File: config.mk
export PLATFORM = ihp-sg13g2
export DESIGN_NAME = vga_timing_gen
export DESIGN_NICKNAME = d
export VERILOG_FILES = /design/src/rtl/vga_timing_pkg.sv /design/src/rtl/vga_axis_counter.sv /design/src/rtl/vga_timing_gen.sv
export SDC_FILE = /design/constraint.sdc
export NUM_CORES = 1
export LEC_CHECK = 0
export ABC_CLOCK_PERIOD_IN_PS = 3040
export BUFFER_PORTS_ARGS = -buffer_cell sg13g2_buf_4
export CAP_MARGIN = 10
export CORE_ASPECT_RATIO = 1.2
export CORE_MARGIN = 20
export CORE_UTILIZATION = 60
export CTS_BUF_LIST = sg13g2_buf_2
export DETAILED_ROUTE_END_ITERATION = 7
export GPL_ROUTABILITY_DRIVEN = 0
export PLACE_DENSITY_LB_ADDON = 0.25
export SLEW_MARGIN = 20
export SYNTH_ARGS = -nofsm -noshare
export SYNTH_HDL_FRONTEND = slang
export SYNTH_SLANG_ARGS = --single-unit
File: constraint.sdc
create_clock -name clk_25 -period 3.04 [get_ports clk_25]
set_clock_uncertainty 0.05 [all_clocks]
set_input_delay 0 -clock clk_25 [delete_from_list [all_inputs] [get_ports clk_25]]
set_output_delay 0 -clock clk_25 [all_outputs]
set_load 0.005 [all_outputs]
File: src/rtl/vga_timing_pkg.sv
// ----------------------------------------------------------------------------
// vga_timing_pkg
// Shared constants for the VGA raster timing generator.
//   - Default 640x480@60 line and frame geometry (25 MHz pixel clock).
//   - Sync polarity encodings used by the H_POL / V_POL parameters.
// No ports: this is a package.
// ----------------------------------------------------------------------------
package vga_timing_pkg;

    // Horizontal geometry, in pixels
    localparam int DEF_H_ACTIVE = 640;
    localparam int DEF_H_FP     = 16;
    localparam int DEF_H_SYNC   = 96;
    localparam int DEF_H_BP     = 48;
    localparam int DEF_H_TOTAL  = DEF_H_ACTIVE + DEF_H_FP + DEF_H_SYNC + DEF_H_BP;

    // Vertical geometry, in lines
    localparam int DEF_V_ACTIVE = 480;
    localparam int DEF_V_FP     = 10;
    localparam int DEF_V_SYNC   = 2;
    localparam int DEF_V_BP     = 33;
    localparam int DEF_V_TOTAL  = DEF_V_ACTIVE + DEF_V_FP + DEF_V_SYNC + DEF_V_BP;

    // Counter / coordinate width wide enough for both default totals
    localparam int DEF_CW = 10;

    // Level driven on a sync pin while the sync pulse is active
    localparam bit SYNC_ACTIVE_LOW  = 1'b0;
    localparam bit SYNC_ACTIVE_HIGH = 1'b1;

endpackage

File: src/rtl/vga_axis_counter.sv
// ----------------------------------------------------------------------------
// vga_axis_counter
// One raster axis (horizontal or vertical). Counts 0..TOTAL-1 while step is
// high and decodes the region the current count falls in.
// Region order within one period: active, front porch, sync, back porch.
// Ports:
//   clk_25     in   pixel clock
//   reset_n    in   synchronous active-low reset (count returns to 0)
//   step       in   advance the count by one position
//   cnt        out  current position, CW bits
//   wrap       out  current position is the last one (TOTAL-1)
//   in_active  out  current position is inside the visible region
//   in_sync    out  current position is inside the sync pulse
// ----------------------------------------------------------------------------
module vga_axis_counter
    import vga_timing_pkg::*;
#(
    parameter int ACTIVE = DEF_H_ACTIVE,
    parameter int FP     = DEF_H_FP,
    parameter int SYNC   = DEF_H_SYNC,
    parameter int BP     = DEF_H_BP,
    parameter int CW     = DEF_CW
) (
    input  logic          clk_25,
    input  logic          reset_n,
    input  logic          step,
    output logic [CW-1:0] cnt,
    output logic          wrap,
    output logic          in_active,
    output logic          in_sync
);

    localparam int TOTAL = ACTIVE + FP + SYNC + BP;

    // Elaboration-time sanity checks on the geometry
    if (ACTIVE < 1 || FP < 1 || SYNC < 1 || BP < 1 || CW < 1) begin : g_bad_width
        $error("vga_axis_counter: every region width and CW must be >= 1");
    end
    if (TOTAL > (2 ** CW)) begin : g_bad_cw
        $error("vga_axis_counter: TOTAL does not fit in CW bits");
    end

    // Region boundaries. BP >= 1 guarantees every boundary is below TOTAL,
    // so each fits in CW bits even when TOTAL == 2**CW.
    localparam logic [CW-1:0] LAST       = CW'(TOTAL - 1);
    localparam logic [CW-1:0] ACT_END    = CW'(ACTIVE);
    localparam logic [CW-1:0] SYNC_START = CW'(ACTIVE + FP);
    localparam logic [CW-1:0] SYNC_END   = CW'(ACTIVE + FP + SYNC);

    logic [CW-1:0] r_cnt;
    logic          w_wrap;

    assign w_wrap = (r_cnt == LAST);

    always_ff @(posedge clk_25) begin
        if (!reset_n) begin
            r_cnt <= '0;
        end else if (step) begin
            r_cnt <= w_wrap ? '0 : r_cnt + 1'b1;
        end
    end

    assign cnt       = r_cnt;
    assign wrap      = w_wrap;
    assign in_active = (r_cnt < ACT_END);
    assign in_sync   = (r_cnt >= SYNC_START) && (r_cnt < SYNC_END);

endmodule

File: src/rtl/vga_timing_gen.sv
// ----------------------------------------------------------------------------
// vga_timing_gen
// VGA raster timing generator on the 25 MHz pixel clock. Two axis counters
// track the raster position; every output is a registered decode of that
// position, so all outputs share exactly one cycle of latency.
// Ports:
//   clk_25       in   pixel clock
//   reset_n      in   synchronous active-low reset
//   en           in   advance enable; 0 freezes counters and outputs
//   h_sync       out  horizontal sync, active level H_POL
//   v_sync       out  vertical sync, active level V_POL
//   de           out  display enable (visible area)
//   x, y         out  pixel column/row, forced to 0 outside the visible area
//   line_start   out  high for position h=0 of every line
//   frame_start  out  high for position (0,0)
// The strobes are held along with everything else while en=0, so a consumer
// must qualify them with en.
// ----------------------------------------------------------------------------
module vga_timing_gen
    import vga_timing_pkg::*;
#(
    parameter int H_ACTIVE = DEF_H_ACTIVE,
    parameter int H_FP     = DEF_H_FP,
    parameter int H_SYNC   = DEF_H_SYNC,
    parameter int H_BP     = DEF_H_BP,
    parameter int V_ACTIVE = DEF_V_ACTIVE,
    parameter int V_FP     = DEF_V_FP,
    parameter int V_SYNC   = DEF_V_SYNC,
    parameter int V_BP     = DEF_V_BP,
    parameter bit H_POL    = SYNC_ACTIVE_LOW,
    parameter bit V_POL    = SYNC_ACTIVE_LOW,
    parameter int CW       = DEF_CW
) (
    input  logic          clk_25,
    input  logic          reset_n,
    input  logic          en,
    output logic          h_sync,
    output logic          v_sync,
    output logic          de,
    output logic [CW-1:0] x,
    output logic [CW-1:0] y,
    output logic          line_start,
    output logic          frame_start
);

    logic [CW-1:0] w_h_cnt;
    logic [CW-1:0] w_v_cnt;
    logic          w_h_wrap;
    logic          w_h_active;
    logic          w_h_in_sync;
    logic          w_v_active;
    logic          w_v_in_sync;
    logic          w_v_step;
    // The end of frame is already visible as the (0,0) decode that follows it,
    // so the vertical wrap flag has no consumer here.
    logic          w_v_wrap_unused;

    // The vertical axis moves once per line, on the last pixel of the line,
    // so v_sync can only change in step with h position 0.
    assign w_v_step = en & w_h_wrap;

    vga_axis_counter #(
        .ACTIVE (H_ACTIVE),
        .FP     (H_FP),
        .SYNC   (H_SYNC),
        .BP     (H_BP),
        .CW     (CW)
    ) u_h_axis (
        .clk_25    (clk_25),
        .reset_n   (reset_n),
        .step      (en),
        .cnt       (w_h_cnt),
        .wrap      (w_h_wrap),
        .in_active (w_h_active),
        .in_sync   (w_h_in_sync)
    );

    vga_axis_counter #(
        .ACTIVE (V_ACTIVE),
        .FP     (V_FP),
        .SYNC   (V_SYNC),
        .BP     (V_BP),
        .CW     (CW)
    ) u_v_axis (
        .clk_25    (clk_25),
        .reset_n   (reset_n),
        .step      (w_v_step),
        .cnt       (w_v_cnt),
        .wrap      (w_v_wrap_unused),
        .in_active (w_v_active),
        .in_sync   (w_v_in_sync)
    );

    // Combinational decode of the current position
    logic          w_de;
    logic          w_line_start;
    logic          w_frame_start;

    assign w_de          = w_h_active & w_v_active;
    assign w_line_start  = (w_h_cnt == '0);
    assign w_frame_start = w_line_start & (w_v_cnt == '0);

    // Output register stage
    logic          r_h_sync;
    logic          r_v_sync;
    logic          r_de;
    logic [CW-1:0] r_x;
    logic [CW-1:0] r_y;
    logic          r_line_start;
    logic          r_frame_start;

    always_ff @(posedge clk_25) begin
        if (!reset_n) begin
            r_h_sync      <= ~H_POL;
            r_v_sync      <= ~V_POL;
            r_de          <= 1'b0;
            r_x           <= '0;
            r_y           <= '0;
            r_line_start  <= 1'b0;
            r_frame_start <= 1'b0;
        end else if (en) begin
            r_h_sync      <= w_h_in_sync ? H_POL : ~H_POL;
            r_v_sync      <= w_v_in_sync ? V_POL : ~V_POL;
            r_de          <= w_de;
            r_x           <= w_de ? w_h_cnt : '0;
            r_y           <= w_de ? w_v_cnt : '0;
            r_line_start  <= w_line_start;
            r_frame_start <= w_frame_start;
        end
    end

    assign h_sync      = r_h_sync;
    assign v_sync      = r_v_sync;
    assign de          = r_de;
    assign x           = r_x;
    assign y           = r_y;
    assign line_start  = r_line_start;
    assign frame_start = r_frame_start;

endmodule

; ---- After elaboration in Yosys (flattened, before gate mapping)
; Cells that the tools add are included.
[word_totals]
latchBits = 0
romBits = 0
elab_cells = 32
n_memories = 0
ramBits = 0
regBits = 45
out_inout_bits = 25
[classes]
add_sub_neg = 2
bitwise = 3
div = 0
eq_ne = 2
mul = 0
n_reduce_logical = 4
order_cmp = 6
shift = 0
muxes = 6
[ops]
columns = op, n
row1 = $mux W10, 4
row2 = $add A10 B1 Y10 const B, 2
row3 = $eq A10 B10 Y1 const B, 2
row4 = $logic_not A10 Y1, 2
row5 = $lt A10 B10 Y1 const B, 2
row6 = $lt A10 B9 Y1 const B, 2
row7 = $ge A10 B10 Y1 const B, 1
row8 = $ge A10 B9 Y1 const B, 1
row9 = $and A1 B1 Y1, 3
row10 = $logic_and A1 B1 Y1, 2
row11 = $mux W1, 2

; ---- Logic depth before layout (Yosys ltp)
; Gate-level depths: netlist (run 1).
[logic_depth]
ltp_word = 3
ltp_mapped = 7

; ---- Cells and area by module
; From an unflattened synthesis (run 1), not the netlist that was laid out.
[hier_totals]
hier_cells = 214
area_unflattened_um2 = 3851.2
[modules_own_cells]
columns = module, cells_per_inst, area_per_inst_um2, n_inst
row1 = vga_timing_gen, 97, 1904.4, 1
row2 = vga_axis_counter at u_h_axis, 60, 978.0, 1
row3 = vga_axis_counter at u_v_axis, 57, 968.9, 1

; ---- Worst setup path after synthesis (run 1)
; OpenSTA, ideal clock, no wires.
[synth_timing]
path_kind = register -> register
startpoint = register u_h_axis.r_cnt[0] (netlist: u_h_axis.cnt[0])
endpoint = register u_v_axis.r_cnt[8] (netlist: u_v_axis.cnt[8])
path_stages_with_launch = 7
path_slack_ps = 1787
arrival_ps = 1076
synth_period_minus_slack_ps = 1253
setup_time_ps = 127
path_cell_list = dfrbpq_1 > nand4_1 > nor2_2 > nand4_1 > buf_4 > or3_1 > a21oi_1
[synth_between]
elab_chain_cells = 2
[synth_lines]
columns = item, line
row1 = "start, declared", vga_axis_counter.sv:50  ; logic [CW-1:0] r_cnt;
row2 = "start signal, assigned", vga_axis_counter.sv:59  ; r_cnt <= w_wrap ? '0 : r_cnt + 1'b1;
row3 = $eq A10 B10 Y1, vga_axis_counter.sv:53  ; assign w_wrap = (r_cnt == LAST);
row4 = $and A1 B1 Y1, vga_timing_gen.sv:60  ; assign w_v_step = en & w_h_wrap;
row5 = "end signal, assigned", vga_axis_counter.sv:59
row6 = "end, declared", vga_axis_counter.sv:50
; Every way passes these cells.
; A chain may end at the register's enable or synchronous reset.

; ---- Worst setup path after layout (run 1)
[layout_timing]
startpoint = register u_h_axis.r_cnt[8] (netlist: u_h_axis.cnt[8])
endpoint = register u_v_axis.r_cnt[8] (netlist: u_v_axis.cnt[8])
; The elaborated chain is that of the path after synthesis.

==> results of run 1 <==
==> final timing paths <==
| path | start | endpoint | slack (ns) | depth (start not counted) |
|---|---|---|---|---|
| hold reg to reg | line_start | line_start | 0.27 | 2 |
| setup / recovery | u_h_axis.cnt[8] | u_v_axis.cnt[8] | 1.41 | 5 |
| setup reg to reg | u_h_axis.cnt[8] | u_v_axis.cnt[8] | 1.41 | 5 |
| hold / removal | reset_n | h_sync | 0.25 | 3 |
==> cell usage in the layout (no fill, tap or decap) <==
master,netlist,routed
nor3_1,5,5
and3_1,1,1
and4_1,2,2
or4_1,1,1
o21ai_1,8,8
dfrbpq_1,44,44
buf_4,1,26
nand3b_1,2,2
tielo,1,1
buf_1,10,12
dlygate4sd3_1,0,3
nor4_1,4,4
inv_1,4,8
tiehi,1,44
nand2_1,12,12
nor2_1,38,38
nor4_2,1,1
buf_2,0,9
nand3_1,8,8
a21oi_1,5,5
xnor2_1,6,6
nor2_2,1,1
or3_1,3,3
a22oi_1,19,19
xor2_1,11,11
nand4_1,6,6
nand2b_1,1,1
and2_1,4,4
==> stage by stage <==
| step | worst slack [ns] | hold slack [ns] | total power [uW] | cell area, um2 | util [%] |
|---|---|---|---|---|---|
| after CTS | 1.48 | 0.239 | 1010 | 4480 | 80.0 |
| after detailed placement | 1.51 | 0.128 | 837 | 4330 | 77.3 |
| final | 1.41 | 0.252 | 1010 | 4480 | 80.0 |
| after global placement | 1.58 | 0.132 | 836 | 4330 | 77.3 |
| after floorplan | 1.79 | 0.0154 | 821 | 3950 | - |
| after global routing | 1.31 | 0.235 | 1040 | 4480 | 80.0 |
==> registers in the layout, indices dropped and copies added (netlist names) <==
register / flops
v_sync: 1
line_start: 1
u_h_axis.cnt: 10
x: 10
frame_start: 1
h_sync: 1
u_v_axis.cnt: 10
y: 9
de: 1
==> cells by family after synthesis <==
kind of cell / count (synthesis)
compound gates: 32
xor+xnor: 17
buf+inv: 15
flops: 44
other cells: 2
simple gates: 89
==> tightest hold or removal path, cell delays in order <==
cell and delay (ns):
dlygate4sd3_1 0.35, buf_4 0.11, o21ai_1 0.05
==> layer usage <==
layer   vias up  wire, um
Metal3       56      2440
Metal1      848         -
Metal5        -         0
Metal4        0       239
Metal2      703      3490
==> area by class of cell <==
cell class / count / area [um2]
inverter: 4 / 21.8
sequential: 44 / 2160
multi-input combinational: 138 / 1360
clock buffer: 9 / 81.6
clock inverter: 4 / 21.8
timing repair buffer: 41 / 513
fill: 256 / 1120
tie: 45 / 327
==> power by group through the flow <==
stage          Combinational [uW]  Clock (uW)  Sequential [uW]
2_1_floorplan                21.0           0              800
3_3_place_gp                 35.6           0              801
3_5_place_dp                 35.8           0              801
4_1_cts                      38.3         187              785
5_1_grt                      44.7         206              785
6_report                     39.5         183              786
==> impl_results.md, run 1 <==
- Crit path largest cell delay: 0.47 ns
- Synth Flop Type: dfrbpq_1
- Post-synthesis xor/xnor area fraction: 6.78%
- Clock share of power: 18.2%
- Slew Viols, Final: 0
- Grt ovf: 0
- CTS Buf Count: 9
- Status: finished clean
- Postcts setup bufs: 0
- DRT Wirelength: 6170 um
- Static leakage: 0.0881 uW
- Horizontal die dimension: 111 um
- CTS max path bufs: 2
- Synth top area share: 59.3%
- Worst-path maximum fanout: 8
- Post-synthesis compound-gate area fraction: 8.91%
- Well tap count: 0
- Multiplexer share of the synthesized area: 0%
- Post-DRT Antenna Nets: 0
- Yosys top cell by area: dfrbpq_1
- Layout cell share with drive strength beyond 1: 13.0%
- Initial antenna violation count: 0
- Critical Path Sink Type: flip-flop
- Root Buffer: buf_2
- HP Class: input port to flip-flop
- Cell Int Power: 859 uW
- Final non-filler cell total: 285
- Max-fanout violation count: 0
- DP Cell Count: 269
- Pwr/cell area: 225 mW/mm2
- Vias: 1607
- Fin crit period: 1.63 ns
- Worst-Margin Slew: 0.434 ns
- Core area: 0.00560 mm2
- Syn Inst Count: 199
- GRT Total Usage: 6.60%
- DP Wirelength: 4710 um
- Sequential element share of the synthesized area: 59.3%
- Antenna fix cells: 0
- Post-cts sizing count: 0
- Slew HR: 82.7%
- Max stage delay cell, worst path: nand4_1
- Unrepaired setup endpoints after global routing: false
- CTS tree: built
- Layout area overhead: 23.1%
- Post-Syn Area: 0.00364 mm2
- GRT Metal4 Usage: 0%
- Ranking of synthesized cells by area: dfrbpq_1 59%, nor2_1 7.6%, a22oi_1 5.7%
- I/O Buffers: 26
- # clock sinks: 44
- Switching Share: 14.8%
- Max VDD drop: 0.00214 V
- Main combinational cell family by area after synthesis: simple AND/OR/NAND/NOR gates
- H-tree depth: 3
- GR Layer Usage Metal2: 18.5%
- Worst path bufs/invs: 0
- Largest net degree at the start of global routing: 9
- CP Launch Type: flip-flop
- Critical path data arrival time: 1.69 ns
- Count of state elements after synthesis: 44
- Max Cap Viol: 0
- Achievable Freq: 615 MHz
- Die area: 0.0139 mm2
- Synth Warn #: 1
- Hold buffers post-CTS: 3
- Clk slew on worst S/H paths: 0.07 ns
- Mapped Avg Cell Area: 18.3 um2
- Count of cell types in the netlist: 26
- Initial core utilization: 64.9%
- # DRC: 0
- # setup viols final: 0
- Crit Path Category: flip-flop to flip-flop
- Post-synthesis simple-gate area fraction: 21.7%
- Req. time, crit path: 3.10 ns
- Crit path max-delay family: simple AND/OR/NAND/NOR gates
- Vias in the first global route: 1657
- GR peak layer: Metal2
- First-pass DRT Iterations: 5
- DR vias/cell: 5.64
- Wire per inst: 21.6 um
- Period utilization: 53.5%
- Comb pwr share: 3.9%
- Die height: 125 um
- Setup TNS: 0 ns
- Flop pwr share: 77.9%
- Final hold vios: 0
- Row count: 21
- Cell with the most instances after synthesis: dfrbpq_1
- Metal3 GRT Util: 9.08%
- Fin nets: 286
- Crit-path cells: nand2_1 -> nor4_2 -> nand4_1 -> or3_1 -> a21oi_1
- IO Pins: 28
- First-pass GRT wire length: 10100 um
- Initial DRC Count: 73
- Synth cell count leaders: 44 x dfrbpq_1, 38 x nor2_1, 19 x a22oi_1
- Psw: 150 uW
- Worst-skew pair later-pin latency: 0.25 ns
Power figures use the tool's default switching activity.
==> inputs of run 2 (changes only) <==
- ABC_AREA: not set -> 1
- ABC_CLOCK_PERIOD_IN_PS: 3040 -> 1650
- CORE_UTILIZATION: 60 -> 59
- clock period: 3.04 -> 1.65 ns (I/O delays scaled with it)
==> run 2 against run 1 <==
  * Critical path depth up 1
  * Setup slack worse by 1.0 ns
  * Critical path type unchanged
  * Maximum frequency rose by 30%
  * Utilization shrank 2.6 points
  * Final cell count increased by 21%
  * Highest routed layer unchanged
  * Largest power group unchanged
  * Sequential cell count unchanged
==> impl_results.md, run 2 <==
- Die area: 0.0147 mm2 (+5.4%)
- Cell with the most instances after synthesis: nand2_1
- Core Util, Final: 77.4% (-2.6 points)
- Vias: 1812 (+13%)
- Switching Share: 14.8% (-0.065 points)
- Postcts setup bufs: 0 (unchanged)
- # setup viols final: 0 (unchanged)
- Slew HR: 86.6% (+3.9 points)
- IO Pins: 28 (unchanged)
- Worst-skew pair later-pin latency: 0.26 ns (about the same)
- First-pass DRT Iterations: 4 (-1)
- Fin worst setup slack: 0.398 ns (-1.02 ns)
- Crit path max-delay family: simple AND/OR/NAND/NOR gates
- Synth Flop Type: dfrbpq_1
- Wire per inst: 18.4 um (-15%)
- Largest net degree at the start of global routing: 9 (unchanged)
- CTS max path bufs: 2 (unchanged)
- Final hold vios: 0 (unchanged)
- I/O Buffers: 26 (unchanged)
- Count of cell types in the netlist: 22 (-15%)
- Initial core utilization: 63.4% (-1.5 points)
- Critical Path Sink Type: flip-flop
- Initial DRC Count: 75 (+2.7%)
- Antenna fix cells: 0 (unchanged)
- Die height: 129 um (+2.8%)
- Well tap count: 0 (unchanged)
- Max VDD drop: 0.00726 V (+240%)
- Levels on crit path: 6 (+1)
- Grt ovf: 0 (unchanged)
- Psw: 274 uW (+83%)
- Crit-path cells: nand3_1 -> nor2_2 -> nand2_2 -> nor2_2 -> nand2_2 -> a21oi_1
- Pwr/cell area: 392 mW/mm2 (+74%)
- Most frequent cells in the layout: 50 x nand2_1, 44 x dfrbpq_1, 44 x tiehi
- DRT Wirelength: 6360 um (+3.1%)
- Synth top area share: 55.6% (-3.6 points)
- Initial antenna violation count: 0 (unchanged)
- Max-fanout violation count: 0 (unchanged)
- Req. time, crit path: 1.73 ns (-1.37 ns)
- Cell Int Power: 1580 uW (+84%)
- Crit Path Category: flip-flop to flip-flop
- Syn Inst Count: 257 (+29%)
- Post-DRT Antenna Nets: 0 (unchanged)
- Static leakage: 0.107 uW (+21%)
- Most common cell after layout, fill and taps aside: nand2_1
- Fin nets: 346 (+21%)
- Crit path largest cell delay: 0.24 ns (-0.23 ns)
- Ranking of synthesized cells by area: dfrbpq_1 56%, nand2_1 9.4%, a21oi_1 7.0%
- Clk slew on worst S/H paths: 0.07 ns (about the same)
- Setup TNS: 0 ns (unchanged)
- Slew Viols, Final: 0 (unchanged)
- Flop pwr share: 77.9% (about the same)
- Root Buffer: buf_2
- Critical path data arrival time: 1.33 ns (-0.36 ns)
- CTS tree: built
- Max stage delay cell, worst path: dfrbpq_1
- Worst-path maximum fanout: 8 (unchanged)
- Worst path bufs/invs: 0 (unchanged)
- Row count: 22 (+4.8%)
- Final instance area: 0.00473 mm2 (+5.5%)
- Placed Instance Area: 0.00459 mm2 (+6.1%)
- Count of state elements after synthesis: 44 (unchanged)
- Post-Place Worst Slack: 0.432 ns (-1.08 ns)
- Layout area overhead: 22.1%
- # clock sinks: 44 (unchanged)
- Core area: 0.00611 mm2 (+9.0%)
- Achievable Freq: 799 MHz (+30%)
- Hold Path Depth: 4 (+1)
- Hold buffers post-CTS: 2 (-1)
- Layout cell share with drive strength beyond 1: 11.9% (-1.1 points)
- CTS Buf Count: 9 (unchanged)
- Post-cts sizing count: 0 (unchanged)
- Post-Syn Area: 0.00387 mm2 (+6.5%)
- Clock share of power: 18.1% (about the same)
- H-tree depth: 3 (unchanged)
- Period utilization: 75.9% (+22 points)
- # DRC: 0 (unchanged)
- DR vias/cell: 5.25 (-6.9%)
- GRT Total Usage: 6.43% (-0.17 points)
- Max Cap Viol: 0 (unchanged)
- DP Wirelength: 5080 um (+7.8%)
- Synth Warn #: 1 (unchanged)
- R2R depth: 6 (+1)
- First-pass GRT wire length: 10300 um (+1.6%)
- Sequential element share of the synthesized area: 55.6% (-3.6 points)
- Fin crit period: 1.25 ns (-0.375 ns)
- Synth cell count leaders: 50 x nand2_1, 44 x dfrbpq_1, 30 x a21oi_1
- Comb pwr share: 3.9% (about the same)
- Yosys top cell by area: dfrbpq_1
- CP Launch Type: flip-flop
- Worst-Margin Slew: 0.337 ns (-0.0966 ns)
- HP Class: input port to flip-flop
- Vias in the first global route: 1826 (+10%)
- Horizontal die dimension: 114 um (+2.6%)
- Unrepaired setup endpoints after global routing: false
- Status: finished clean
- Mapped Avg Cell Area: 15.1 um2 (-18%)
-- run 2: cell types whose count changed after synthesis, moves of 10 or more --
cell | before | now
a22oi_1 | 19 | 0
xor2_1 | 11 | 1
nand2_1 | 12 | 50
inv_1 | 4 | 25
a21oi_1 | 5 | 30
nand3_1 | 8 | 26
-- run 2: layer usage --
metal | routed length [um] | GRT usage [%] | up-vias
Metal4 | 229 | 0 | 0
Metal3 | 2880 | 9.99 | 44
Metal1 | - | - | 1004
Metal5 | 0 | 0 | -
Metal2 | 3250 | 16.5 | 764
-- run 2: logic make-up (layout without fill, tap and decap cells) --
logic type                Yosys count  in the layout  share of synthesized area (%)
and+or+nand+nor                   137            137                           29.4
other                               2             45                          0.375
xor gates and xnor gates            1              1                          0.375
AOI/OAI and AO/OA                  36             36                           8.43
buffers and inverters              37             82                           5.76
DFF                                44             44                           55.6
-- run 2: path summary, 6_finish.rpt --
check | startpoint | end | slack, ns
worst min-delay path | reset_n | u_h_axis.cnt[7] | 0.24
worst min register to register | y[7] | y[7] | 0.27
worst max register to register | u_h_axis.cnt[0] | u_v_axis.cnt[6] | 0.40
worst max-delay path | u_h_axis.cnt[0] | u_v_axis.cnt[6] | 0.40
-- run 2: stage by stage --
stage	total power (uW)	instances	hold slack, ns
finish	1860	345	0.239
global route	1910	345	0.228
CTS	1870	345	0.226
detailed placement	1540	330	0.120
global placement	1540	330	0.121
floorplan	1510	300	0.0489
-- run 2: area by class of cell --
class	count	area, um2
sequential	44	2160
multi-input combinational	174	1480
fill	277	1380
timing repair buffer	43	519
tie	45	327
inverter	26	143
clock buffer	9	81.6
clock inverter	4	21.8
-- run 2: power groups by stage --
stage / sequential, uW / combinational [uW] / clock, uW
3_3_place_gp: 1470 / 67.5 / 0
3_5_place_dp: 1470 / 68.3 / 0
4_1_cts: 1440 / 71.5 / 349
5_1_grt: 1440 / 83.5 / 383
6_report: 1450 / 72.9 / 337
2_1_floorplan: 1470 / 41.8 / 0
-- run 2: worst min-delay path: stages --
cell           delay [ns]
dlygate4sd3_1        0.36
buf_4                0.08
o21ai_1              0.04
nor2b_1              0.03
==> inputs of run 3 (changes only) <==
- ABC_AREA: 1 -> 0
- ABC_CLOCK_PERIOD_IN_PS: 1650 -> 1000
- CORE_UTILIZATION: 59 -> 52
- clock period: 1.65 -> 1 ns (I/O delays scaled with it)
==> run 3 against run 2 <==
  * The flow now finishes with violations (setup timing)
  * Final cell count decreased by 2.3%
  * Register-to-register slack worse by 0.53 ns
  * Combinational power is 110% higher
  * Sequential share of layout area shrank 2.7 points
  * First-iteration DRC count increased by 23%
  * Global-route usage up 0.36 points
  * Sequential cell count stayed put
  * Routed wire length is 9.7% higher
  * Power up 70%
  * Design area increased by 7.0%
  * Critical path type unchanged
==> impl_results.md, run 3 (synthesized netlist as in run 1, its figures left out) <==
- IO Pins: 28 (unchanged)
- Grt ovf: 0 (unchanged)
- GRT Total Usage: 6.78% (+0.36 points)
- Failing checks: setup timing
- DRT Metal2 WL: 3940 um (+21%)
- Cell Int Power: 2690 uW (+70%)
- Metal3 wire length: 2630 um (-8.7%)
- Vias in the first global route: 1817 (-0.49%)
- Most frequent cells in the layout: 44 x tiehi, 41 x buf_1, 37 x dfrbpq_1
- First-pass DRT Iterations: 4 (unchanged)
- Comb pwr share: 4.8% (+0.9 points)
- DRT Wirelength: 6970 um (+9.7%)
- Antenna fix cells: 0 (unchanged)
- CTS tree: built
- Achievable Freq: 882 MHz (+10%)
- Psw: 470 uW (+72%)
- Fin worst setup slack: -0.133 ns (-0.531 ns)
- Clk slew on worst S/H paths: 0.07 ns (about the same)
- Most common cell after layout, fill and taps aside: tiehi
- Initial DRC Count: 92 (+23%)
- Register area: 0.00217 mm2 (+0.59%)
- Req. time, crit path: 1.08 ns (-0.65 ns)
- Wire per inst: 20.7 um (+12%)
- Status: complete, but fails checks
- CTS max path bufs: 2 (unchanged)
- DP Wirelength: 5440 um (+7.2%)
- # setup viols final: 34 (+34)
- Well tap count: 0 (unchanged)
- Max Cap Viol: 0 (unchanged)
- Clock share of power: 19.7% (+1.6 points)
- Horizontal die dimension: 116 um (+2.1%)
- Initial antenna violation count: 0 (unchanged)
- # clock sinks: 44 (unchanged)
- Core area: 0.00659 mm2 (+8.0%)
- Fin nets: 335 (-3.2%)
- Layout area overhead: 39.1%
- # DRC: 0 (unchanged)
- Post-Place Worst Slack: -0.137 ns (-0.570 ns)
- Setup TNS: -2.71 ns (-2.71 ns)
- Slew Viols, Final: 0 (unchanged)
- Layout cell share with drive strength beyond 1: 24.9% (+13 points)
- Placed Instance Area: 0.00467 mm2 (+1.8%)
- Vias: 1776 (-2.0%)
- Switching Share: 14.9% (+0.11 points)
- Root Buffer: buf_2
- Flop pwr share: 75.6% (-2.3 points)
- Hold_ws: 0.0309 ns (-0.208 ns)
- DR vias/cell: 5.27 (+0.34%)
- Critical path data arrival time: 1.21 ns (-0.12 ns)
- Die area: 0.0153 mm2 (+4.4%)
- Largest net degree at the start of global routing: 9 (unchanged)
- H-tree depth: 3 (unchanged)
- Worst-path maximum fanout: 3 (-5)
- First-pass GRT wire length: 11500 um (+12%)
- Max VDD drop: 0.00680 V (-6.4%)
- HP Class: input port to flip-flop
- Die height: 132 um (+2.2%)
- Final hold vios: 0 (unchanged)
- Slew HR: 92.7% (+6.1 points)
- Row count: 23 (+4.5%)
- Pwr/cell area: 624 mW/mm2 (+59%)
- Worst-skew pair later-pin latency: 0.26 ns (about the same)
- CTS Buf Count: 9 (unchanged)
- Worst-Margin Slew: 0.184 ns (-0.153 ns)
- Final instance area: 0.00506 mm2 (+7.0%)
- Static leakage: 0.126 uW (+18%)
- Period utilization: 113% (+37 points)
- I/O Buffers: 26 (unchanged)
- Fillers: 291 (+5.1%)
- Crit Path Category: flip-flop to flip-flop
- Unrepaired setup endpoints after global routing: true
- Metal4 routed WL: 369 um (+61%)
- Critical Path Sink Type: flip-flop
- Fin crit period: 1.13 ns (-0.119 ns)
- Initial core utilization: 55.2% (-8.3 points)
- Multi-input logic area: 0.00146 mm2 (-1.7%)
- CP Launch Type: flip-flop
- Post-DRT Antenna Nets: 0 (unchanged)
- Max-fanout violation count: 0 (unchanged)
==> run 3: cell count changes in the layout (fill, tap and decap cells not counted), sizes merged, moves of 6 or more <==
cell	before	now
a22oi	0	19
xnor2	0	6
xor2	1	11
nand2	52	12
inv	30	8
nor3	13	5
a21oi	30	5
nor2	31	39
buf	50	100
nand3	26	8
==> run 3: path summary, 6_finish.rpt <==
kind | startpoint | to | slack, ns | depth (start not counted)
worst min register to register | de | de | 0.27 | 2
worst max register to register | u_h_axis.cnt[1] | u_h_axis.cnt[9] | -0.13 | 7
worst min-delay path | en | u_h_axis.cnt[0] | 0.03 | 4
worst max-delay path | u_h_axis.cnt[1] | u_h_axis.cnt[9] | -0.13 | 7
==> run 3: worst max-delay path, cell delays in order (launching register included) <==
cell	delay [ns]
dfrbpq_2	0.20
nand4_1	0.15
buf_1	0.10
buf_2	0.08
nor3_2	0.11
nand3_1	0.12
xor2_1	0.12
nor2_1	0.07
==> run 3: layout make-up <==
class,instances,share of cell area [%]
multi-input combinational,138,28.8
clock buffer,12,2.15
tie,45,6.45
sequential,44,42.8
timing repair buffer,90,18.9
inverter,4,0.430
clock inverter,4,0.430
==> run 3: layer usage <==
| layer | GRT usage (%) | vias to the layer above | share of wire, % |
|---|---|---|---|
| Metal5 | 0 | - | 0.52 |
| Metal2 | 19.6 | 768 | 57 |
| Metal1 | - | 949 | - |
| Metal3 | 8.92 | 55 | 38 |
| Metal4 | 0 | 4 | 5.3 |
==> run 3: repair_timing <==
item                                   CTS  global route
endpoints found under the hold margin   13             0
setup endpoints to repair               36            38
resized for setup                       11            27
pin swaps                               13            37
setup buffers                            4             7
hold buffers                             2             0
==> run 3: through the flow <==
step / power [uW] / instances / utilization [%]
floorplan: 2500 / 242 / -
global placement: 2560 / 310 / 70.9
detailed placement: 2560 / 310 / 70.9
CTS: 3170 / 331 / 74.4
global route: 3270 / 337 / 76.7
finish: 3160 / 337 / 76.7
==> run 3: power groups by stage <==
stage          Sequential [uW]  Combinational, uW  Clock, uW
3_3_place_gp              2430                128          0
3_5_place_dp              2430                129          0
2_1_floorplan             2430               64.9          0
4_1_cts                   2380                139        648
6_report                  2390                151        621
5_1_grt                   2380                170        721
